[src/rtl/hex_seg_display_if.sv]
// Bus bundle for hex_seg_display: load strobe, hex data, display controls and segment outputs.
// HEX_SEG_DISPLAY_DP_EN adds the per-digit decimal-point input dp_in.
interface hex_seg_display_if #(
  parameter int unsigned NUM_DIGITS = 2
);
  logic                      load;
  logic [4*NUM_DIGITS-1:0]   data_in;
  logic                      blank_lz;
  logic                      blink_en;
  logic [NUM_DIGITS-1:0]     blink_mask;
  logic [8*NUM_DIGITS-1:0]   seg_out;
`ifdef HEX_SEG_DISPLAY_DP_EN
  logic [NUM_DIGITS-1:0]     dp_in;

  modport master (
    output load, data_in, blank_lz, blink_en, blink_mask, dp_in,
    input  seg_out
  );

  modport slave (
    input  load, data_in, blank_lz, blink_en, blink_mask, dp_in,
    output seg_out
  );
`else
  modport master (
    output load, data_in, blank_lz, blink_en, blink_mask,
    input  seg_out
  );

  modport slave (
    input  load, data_in, blank_lz, blink_en, blink_mask,
    output seg_out
  );
`endif
endinterface

[src/rtl/hex_seg_display.sv]
// NUM_DIGITS-digit active-low 7-segment hex display with leading-zero blanking and per-digit blink.
// Optional HEX_SEG_DISPLAY_DP_EN: per-digit decimal point captured alongside data_in.
module hex_seg_display #(
  parameter int unsigned NUM_DIGITS = 2,
  parameter int unsigned BLINK_DIV  = 25000000
) (
  input  logic              clk,
  input  logic              rst,
  hex_seg_display_if.slave  bus
);

  localparam int unsigned CNT_W = (BLINK_DIV > 1) ? $clog2(BLINK_DIV) : 1;
  localparam logic [CNT_W-1:0] CNT_LAST = CNT_W'(BLINK_DIV - 1);

  typedef enum logic {
    PHASE_HIDDEN  = 1'b0,
    PHASE_VISIBLE = 1'b1
  } phase_e;

  logic [4*NUM_DIGITS-1:0] data_q;
  logic [CNT_W-1:0]        cnt_q, cnt_d;
  phase_e                  phase_q, phase_d;
  logic [8*NUM_DIGITS-1:0] seg_q, seg_d;
  logic [NUM_DIGITS-1:0]   lz;
  logic                    zero_run;
  logic [7:0]              code;
`ifdef HEX_SEG_DISPLAY_DP_EN
  logic [NUM_DIGITS-1:0]   dp_q;
`endif

  function automatic logic [7:0] glyph(input logic [3:0] d);
    logic [7:0] g;
    unique case (d)
      4'h0: g = 8'hC0;
      4'h1: g = 8'hF9;
      4'h2: g = 8'hA4;
      4'h3: g = 8'hB0;
      4'h4: g = 8'h99;
      4'h5: g = 8'h92;
      4'h6: g = 8'h82;
      4'h7: g = 8'hF8;
      4'h8: g = 8'h80;
      4'h9: g = 8'h90;
      4'hA: g = 8'h88;
      4'hB: g = 8'h83;
      4'hC: g = 8'hC6;
      4'hD: g = 8'hA1;
      4'hE: g = 8'h86;
      default: g = 8'h8E;
    endcase
    return g;
  endfunction

  // Blink prescaler: counter and phase only run while blink_en is held.
  always_comb begin
    cnt_d   = '0;
    phase_d = PHASE_VISIBLE;
    if (bus.blink_en) begin
      if (cnt_q == CNT_LAST) begin
        cnt_d   = '0;
        phase_d = (phase_q == PHASE_VISIBLE) ? PHASE_HIDDEN : PHASE_VISIBLE;
      end else begin
        cnt_d   = cnt_q + CNT_W'(1);
        phase_d = phase_q;
      end
    end
  end

  // Walk from the most significant digit down; a digit is a leading zero while
  // every digit above it (and itself) is zero. Digit 0 is always shown.
  always_comb begin
    zero_run = 1'b1;
    lz       = '0;
    seg_d    = '1;
    code     = '1;
    for (int unsigned k = 0; k < NUM_DIGITS; k++) begin
      zero_run = zero_run & (data_q[4*(NUM_DIGITS-1-k) +: 4] == 4'h0);
      lz[NUM_DIGITS-1-k] = zero_run & (k != NUM_DIGITS-1);
    end
    for (int unsigned i = 0; i < NUM_DIGITS; i++) begin
      code = glyph(data_q[4*i +: 4]);
`ifdef HEX_SEG_DISPLAY_DP_EN
      code[7] = ~dp_q[i];
`endif
      if ((phase_q == PHASE_HIDDEN) && bus.blink_mask[i]) begin
        code = '1;
      end else if (bus.blank_lz && lz[i]) begin
        code = '1;
      end
      seg_d[8*i +: 8] = code;
    end
  end

  always_ff @(posedge clk) begin
    if (rst) begin
      data_q  <= '0;
      cnt_q   <= '0;
      phase_q <= PHASE_VISIBLE;
      seg_q   <= '1;
`ifdef HEX_SEG_DISPLAY_DP_EN
      dp_q    <= '0;
`endif
    end else begin
      if (bus.load) begin
        data_q <= bus.data_in;
`ifdef HEX_SEG_DISPLAY_DP_EN
        dp_q   <= bus.dp_in;
`endif
      end
      cnt_q   <= cnt_d;
      phase_q <= phase_d;
      seg_q   <= seg_d;
    end
  end

  assign bus.seg_out = seg_q;

endmodule

[src/flat_wrapper.sv]
// flat-port wrapper written by rule: the top's interface ports become plain ports
module hex_seg_display_flat 
#(
  parameter int unsigned NUM_DIGITS = 2,
  parameter int unsigned BLINK_DIV  = 25000000
)
  (clk, rst, bus_load, bus_data_in, bus_blank_lz, bus_blink_en, bus_blink_mask, bus_seg_out);
  hex_seg_display_if #(.NUM_DIGITS(NUM_DIGITS)) bus_i ();
  input  logic clk;
  input  logic rst;
  input wire logic [$bits(bus_i.load)-1:0] bus_load;
  input wire logic [$bits(bus_i.data_in)-1:0] bus_data_in;
  input wire logic [$bits(bus_i.blank_lz)-1:0] bus_blank_lz;
  input wire logic [$bits(bus_i.blink_en)-1:0] bus_blink_en;
  input wire logic [$bits(bus_i.blink_mask)-1:0] bus_blink_mask;
  output wire logic [$bits(bus_i.seg_out)-1:0] bus_seg_out;
  assign bus_i.load = bus_load;
  assign bus_i.data_in = bus_data_in;
  assign bus_i.blank_lz = bus_blank_lz;
  assign bus_i.blink_en = bus_blink_en;
  assign bus_i.blink_mask = bus_blink_mask;
  assign bus_seg_out = bus_i.seg_out;
  hex_seg_display #(.NUM_DIGITS(NUM_DIGITS), .BLINK_DIV(BLINK_DIV)) u_core (.clk(clk), .rst(rst), .bus(bus_i));
endmodule
[config.mk]
export PLATFORM = ihp-sg13g2
export DESIGN_NAME = hex_seg_display_flat
export DESIGN_NICKNAME = d
export VERILOG_FILES = /design/src/rtl/hex_seg_display_if.sv /design/src/rtl/hex_seg_display.sv /design/src/flat_wrapper.sv
export SDC_FILE = /design/constraint.sdc
export NUM_CORES = 1
export LEC_CHECK = 0
export ABC_CLOCK_PERIOD_IN_PS = 2150
export BUFFER_PORTS_ARGS = -buffer_cell sg13g2_buf_4
export CAP_MARGIN = 20
export CORE_ASPECT_RATIO = 0.5
export CORE_MARGIN = 17
export CORE_UTILIZATION = 55
export DETAILED_ROUTE_END_ITERATION = 16
export GPL_TIMING_DRIVEN = 0
export PLACE_DENSITY_LB_ADDON = 0.1
export SLEW_MARGIN = 20
export SYNTH_ARGS = -nofsm -noshare
export SYNTH_HDL_FRONTEND = slang
export SYNTH_SLANG_ARGS = --single-unit
[constraint.sdc]
create_clock -name clk -period 2.15 [get_ports clk]
set_input_delay 0.3225 -clock clk [delete_from_list [all_inputs] [get_ports clk]]
set_output_delay 0.3225 -clock clk [all_outputs]
set_load 0.05 [all_outputs]
[Word-level counts from Yosys, hierarchy flattened]
Memory sizes are Yosys's and may differ from the RTL's. A register that Yosys moved wholly into a read port is not among the register bits.
Index checks and enable logic that the tools add are counted.
Operators by class
  $add $sub $neg: 1
  multiply operators: 0
  divide/modulo/power cells: 0
  magnitude comparators: 0
  equal/unequal tests: 1
  shift operators: 0
  mux-type cells: 1
  bitwise operators: 2
  reductions and logical operators: 8
Operators with widths (count)
  adder 25 x 1 -> 25 bit, second input constant: 1
  equality test 25 bit, second input constant: 1
  OR reduction 3 bit: 2
  zero test 4 bit: 1
  OR reduction 2 bit: 2
  logical AND 1 bit: 3
  NOT 1 bit: 2
  two-way mux 1 bit: 1
Word-level totals
  register bits after elaboration: 50
  latch bits: 0
  bits in writable memories: 0
  memory bits (read-only): 224
  bits of input ports: 15
  output and inout bits: 16
  word-level logic and storage cells: 20
  memories: 2
Memory list
  (no name shown): words 16, bits a word 7, read ports 1, clocked after memory_dff 1, wr ports 0, line hex_seg_display.sv:33  | unique case (d)
  (no name shown): words 16, bits a word 7, read ports 1, clocked after memory_dff 1, wr ports 0, line hex_seg_display.sv:33

[Depth between registers and ports, before layout]
Gate-level depths: netlist (run 1).
  depth after elaboration: 3
  depth in mapped cells: 6
  gate-level depth less buffers: 4

[Worst setup path before layout (run 1)]
No wires, ideal clock.
  kind: register to register
  from: register u_core.cnt_q[0]
  to: register u_core.cnt_q[22]
  library setup time: 138 ps
  arrival: 1031 ps
  data required time: 2012 ps
  slack: 981 ps
  stages on the path, launching flop included: 7
  path buffers: 2
  period minus slack after synthesis: 1169 ps
  path through: dfrbpq_1 and4_1 buf_8 nand4_1 buf_4 or3_1 a221oi_1
Between the ends
  longest elaborated chain between the ends: 2
  elaborated cells on any way between the ends: 3
  classes of those cells: add/sub: 1; eq/ne: 1; reduce/logical: 1
Ends and longest elaborated chain
  from (decl): line hex_seg_display.sv:21  | logic [CNT_W-1:0] cnt_q, cnt_d;
  from (signal assigned): line hex_seg_display.sv:110  | cnt_q <= cnt_d;
  parallel branches: the longest is 2 deep, another holds adder 25 x 1 -> 25 bit
Parallel ways; which one is timed is not known.
A chain may end at the register's enable or synchronous reset.

[Worst setup path after layout (run 1)]
Same ends and word-level chain as after synthesis.

==> flow_summary.toml, run 1 <==
[yosys]
syn_inst = 294
yosys.area.top_type = "dfrbpq_1"
avgSynthCellArea_um2 = 16.5
synth_seq_cells = 48
yosys-top-cells-area = "dfrbpq_1, o21ai_1, a221oi_1, a21oi_1, nor3_1"
netlist.area_leader.share = 0.485
synth_seq_area_share = 0.485
yosys_warnings = 1
synth_cell_types = 32
synthesis.area_um2 = 4850

[floorplanning]
num_io_pins = 31
die_area_um2 = 16700
row_count = 17
die_w_um = 167
tapCellCount = 0
core_area_um2 = 8510
die_height_um = 100
start_util = 0.570

[final_layout]
postLayoutCoreUtil = 0.692
nets = 418
design_area_um2 = 5890
drive_gt1_frac = 0.125
n_antenna_cell = 0
area_growth_pct = 21.5
fillers = 423

[sta]
finalSetupTns_ns = 0
tightest_slew_ns = 0.285
drv_slew = 0
drv_fanout = 0
slew_headroom = 0.886
post-route-min-period_ns = 1.70
timing.hold.ws_ns = 0.268
finalCritPeriodShare = 0.790
max_freq_mhz = 589
rsz0062_at_grt = "false"
setup_viol = 0
clock_skew_ns = 0.00594
hold_violations = 0

[placement]
dpl.hpwl_mm = 6.58
place_congestion = 0.532
port_buffers = 28
dpl_cell_area_um2 = 5760

[detailed_routing]
drt_iter0_drc = 177
viasPerCell = 5.82
post-route-drc-count = 0
drt-total-wl_mm = 8.28
ant_nets = 0
wl_per_cell_um = 20.7
dr_total_vias = 2332
firstDrtPassIters = 4

[clock_tree]
cts_sinks = 48
clk_path_buf_depth = 2
cts_resized = 0
cts_tree = "done"
clk_pin_slew_ns = 0.05
cts_setup_buffers = 0
clk-insertion-delay-late_ns = 0.23
cts_root_buffer = "buf_4"
htreeDepth = 3
holdBufCountCts = 0
cts_inserted_buffers = 9

[setup_path]
cp.required_ns = 2.24
cp_max_fo = 8
cp-start-kind = "flop"
path_class = "reg2reg"
end_kind = "flop"
crit_start = "u_core.cnt_q[0]$_SDFF_PP0_"
arrival_ns = 1.79
r2r_start = "u_core.cnt_q[0]$_SDFF_PP0_"

[global_routing]
grt_max_degree = 9
grt_pass1_wl_mm = 14.0
antenna_found_initial = 0
grt-ovfl-total = 0
grt_pass1_vias = 2303
grt_use_total = 0.0735

[power_and_ir_drop]
power_leakage_nw = 189
vdd.ir_drop.worst_v = 0.00558
powerDensity_nw_per_um2 = 295
fin_total_pwr_w = 0.00174

[hold_path]
hp-class = "in2reg"
hp-start = "bus_data_in[2]"

[run]
max-cap-violations = 0

[status]
status = "finished clean"
path summary, 6_finish.rpt:
kind,cells after the start,to,slack (ns)
setup reg to reg,8,u_core.cnt_q[22]$_SDFF_PP0_,0.45
setup / recovery,8,u_core.cnt_q[22]$_SDFF_PP0_,0.45
hold / removal,3,u_core.data_q[2]$_SDFFE_PP0P_,0.27
hold reg to reg,2,u_core.cnt_q[24]$_SDFF_PP0_,0.34
routing by layer:
metal,wire length [um],up-vias,track usage
Metal1,-,1248,-
Metal2,4470,1017,0.206
Metal3,3530,67,0.105
Metal4,277,0,0
Metal5,0,-,0
report_power, final:
| part | switching [W] | internal, W |
|---|---|---|
| clock | 0.000180 | 0.000154 |
| sequential | 0.00000763 | 0.00122 |
| combinational | 0.000107 | 0.0000687 |
cell usage in the layout (no fill, tap or decap):
cell and instances:
a221oi_1 13, a22oi_1 2, nand4_1 12, inv_1 10
buf_4 41, nand3_1 15, tiehi 50, nor4_1 2
nand2_1 19, a21o_1 4, and4_2 1, or2_1 2
and4_1 6, xor2_1 5, nand2b_1 13, nor2_1 14
or3_2 3, and2_1 7, o21ai_1 23, a21oi_1 16
buf_1 39, and3_1 6, nand3b_1 6, mux2_1 4
or3_1 4, buf_2 3, xnor2_1 9, or4_1 1
buf_8 2, dfrbpq_1 48, nor3_1 16, nor2b_1 5
synthesized netlist by cell type:
library cell	instances
a21o_1	4
a21oi_1	16
a221oi_1	13
a22oi_1	2
and2_1	7
and3_1	6
and4_1	6
and4_2	1
buf_1	18
buf_2	3
buf_4	4
buf_8	2
dfrbpq_1	48
inv_1	10
mux2_1	4
nand2_1	19
nand2b_1	13
nand3_1	15
nand3b_1	6
nand4_1	12
nor2_1	14
nor2b_1	5
nor3_1	16
nor4_1	2
o21ai_1	23
or2_1	2
or3_1	4
or3_2	3
or4_1	1
tiehi	1
xnor2_1	9
xor2_1	5
state kept, by name, indices dropped and copies added (netlist names):
name                count
u_core.cnt_q           25
u_core.data_q           8
u_core.bus.seg_out     14
u_core.phase_q          1
worst max-delay path: stages, from the launching register on:
cell and delay, ns:
dfrbpq_1 0.24, and4_1 0.19, buf_8 0.08, buf_1 0.15
nand4_1 0.28, buf_4 0.16, buf_1 0.15, or3_1 0.18
a221oi_1 0.14
kinds of logic after synthesis:
| kind of cell | Yosys count | synth area share |
|---|---|---|
| buffers and inverters | 37 | 0.0655 |
| AND/OR/NAND/NOR | 132 | 0.265 |
| other | 1 | 0.00150 |
| AO/OA/AOI/OAI | 58 | 0.127 |
| flip-flops | 48 | 0.485 |
| multiplexers | 4 | 0.0150 |
| XOR/XNOR | 14 | 0.0419 |
area by class of cell:
| type | instances | area, um2 | area share |
|---|---|---|---|
| flip-flops and latches | 48 | 2350 | 0.399 |
| multi-input cells | 208 | 2170 | 0.369 |
| repair buffers | 49 | 559 | 0.0948 |
| tie cells | 50 | 363 | 0.0616 |
| plain buffers | 27 | 263 | 0.0446 |
| clock buffers | 9 | 131 | 0.0222 |
| inverters | 10 | 54.4 | 0.00923 |
per-stage QoR:
| stage | worst slack (ns) | std cells |
|---|---|---|
| 2_1_floorplan | 0.981 | 343 |
| 3_5_place_dp | 0.475 | 392 |
| 5_1_grt | 0.312 | 401 |
| 6_report | 0.452 | 401 |
| 4_1_cts | 0.463 | 401 |
| 3_3_place_gp | 0.826 | 371 |
No activity file was read; power rests on OpenSTA's default activity.
==> inputs of run 2 (changes only) <==
--- a/config.mk
+++ b/config.mk
@@ -5,7 +5,7 @@
 export SDC_FILE = /design/constraint.sdc
 export NUM_CORES = 1
 export LEC_CHECK = 0
-export ABC_CLOCK_PERIOD_IN_PS = 2150
+export ABC_CLOCK_PERIOD_IN_PS = 1700
 export BUFFER_PORTS_ARGS = -buffer_cell sg13g2_buf_4
 export CAP_MARGIN = 20
 export CORE_ASPECT_RATIO = 0.5
==> constraint.sdc (replaced) <==
create_clock -name clk -period 1.7 [get_ports clk]
set_input_delay 0.255 -clock clk [delete_from_list [all_inputs] [get_ports clk]]
set_output_delay 0.255 -clock clk [all_outputs]
set_load 0.05 [all_outputs]
==> flow_summary.toml, run 2 (synthesis gave the netlist of run 1 again) <==
[status]
status = "finished clean"

[setup_path]
slowest_stage = "dfrbpq_1"
path_cells = "and4_1 -> buf_8 -> buf_1 -> nand4_1 -> buf_4 -> buf_2 -> or3_1 -> a221oi_1"
cp.required_ns = 1.79
r2r_start = "u_core.cnt_q[0]$_SDFF_PP0_"
cp-start-kind = "flop"
path_buf_inv = 4
end_kind = "flop"
path_class = "reg2reg"
arrival_ns = 1.70
max_stage_delay_ns = 0.24
critPathTopFamily = "simple AND/OR/NAND/NOR gates"
cp_max_fo = 8
crit_start = "u_core.cnt_q[0]$_SDFF_PP0_"

[sta]
tightest_slew_ns = 0.232
rsz0062_at_grt = "false"
finalCritPeriodShare = 0.943
post-route-min-period_ns = 1.60
slew_headroom = 0.907
hold_violations = 0
drv_fanout = 0
clock_skew_ns = 0.00688
drv_slew = 0
max_freq_mhz = 624
worst_slack_ns = 0.0968
setup_viol = 0
finalSetupTns_ns = 0

[final_layout]
fillers = 415
multi_input_area_um2 = 2180
postLayoutCoreUtil = 0.697
seqCellArea_um2 = 2350
n_antenna_cell = 0
drive_gt1_frac = 0.134
largest_reg_flops = 25
nets = 421
final_common_cell = "tiehi"
design_area_um2 = 5930
area_growth_pct = 22.3
layout_common_cells = "tiehi, dfrbpq_1, buf_4"
regMostFlops = "u_core.cnt_q"

[floorplanning]
die_w_um = 167
row_count = 17
start_util = 0.570
die_area_um2 = 16700
num_io_pins = 31
die_height_um = 100
tapCellCount = 0
core_area_um2 = 8510

[global_routing]
grt_pass1_wl_mm = 14.0
grt-ovfl-total = 0
grt_use_total = 0.0735
grt_max_degree = 9
grt_pass1_vias = 2303
antenna_found_initial = 0

[placement]
port_buffers = 28
dpl_cell_area_um2 = 5760
dpl.hpwl_mm = 6.58
place_congestion = 0.532
post-place-ws_ns = 0.0250

[clock_tree]
cts_root_buffer = "buf_4"
clk_path_buf_depth = 2
holdBufCountCts = 0
clk-insertion-delay-late_ns = 0.23
clk_pin_slew_ns = 0.05
cts_tree = "done"
cts_inserted_buffers = 9
cts_sinks = 48
htreeDepth = 3

[detailed_routing]
ant_nets = 0
drt_iter0_drc = 174
firstDrtPassIters = 4
drt-total-wl_mm = 8.35
viasPerCell = 5.80
post-route-drc-count = 0
dr_total_vias = 2345
wl_per_cell_um = 20.7

[power_and_ir_drop]
powerDensity_nw_per_um2 = 371
power_leakage_nw = 189
vdd.ir_drop.worst_v = 0.00706
fin_total_pwr_w = 0.00220

[hold_path]
hp-class = "in2reg"
hp-start = "bus_data_in[2]"

[run]
max-cap-violations = 0
==> run 2: layout make-up <==
class / count / share of cell area
buffer: 27 / 0.0443
sequential: 48 / 0.396
multi-input combinational: 208 / 0.368
tie: 50 / 0.0612
clock buffer: 9 / 0.0220
inverter: 10 / 0.00917
timing repair buffer: 52 / 0.0988
==> run 2: per-layer routing <==
metal	part of all wire	GRT usage	routed length, um
Metal5	0	0	0
Metal4	0.034	0	285
Metal3	0.42	0.105	3530
Metal2	0.54	0.206	4540
==> run 2: repair_timing <==
item	4_1_cts	5_1_grt
setup buffers	0	3
resized for setup	0	3
endpoints found under the setup margin	0	17
==> run 2: path summary, 6_finish.rpt <==
check | to | slack [ns] | cells past startpoint
hold reg to reg | u_core.cnt_q[0]$_SDFF_PP0_ | 0.33 | 1
setup / recovery | u_core.cnt_q[22]$_SDFF_PP0_ | 0.1 | 8
setup reg to reg | u_core.cnt_q[22]$_SDFF_PP0_ | 0.1 | 8
hold / removal | u_core.data_q[2]$_SDFFE_PP0P_ | 0.20 | 3
==> run 2: worst register-to-register path, delay by kind of cell (launching register included) <==
| kind | cells | stage delay [ns] |
|---|---|---|
| and+or+nand+nor | 3 | 0.60 |
| buffers and inverters | 4 | 0.50 |
| DFF | 1 | 0.24 |
| AOI/OAI and AO/OA | 1 | 0.14 |
==> run 2: power by group <==
| group | internal, W | switching [W] |
|---|---|---|
| combinational | 0.0000868 | 0.000135 |
| sequential | 0.00155 | 0.00000962 |
| clock | 0.000194 | 0.000231 |
| total | 0.00183 | 0.000375 |
==> run 2: per-stage QoR <==
step,hold slack (ns),instances
4_1_cts,0.189,401
6_report,0.200,404
3_5_place_dp,0.320,392
2_1_floorplan,0.291,343
3_3_place_gp,0.314,371
5_1_grt,0.173,404
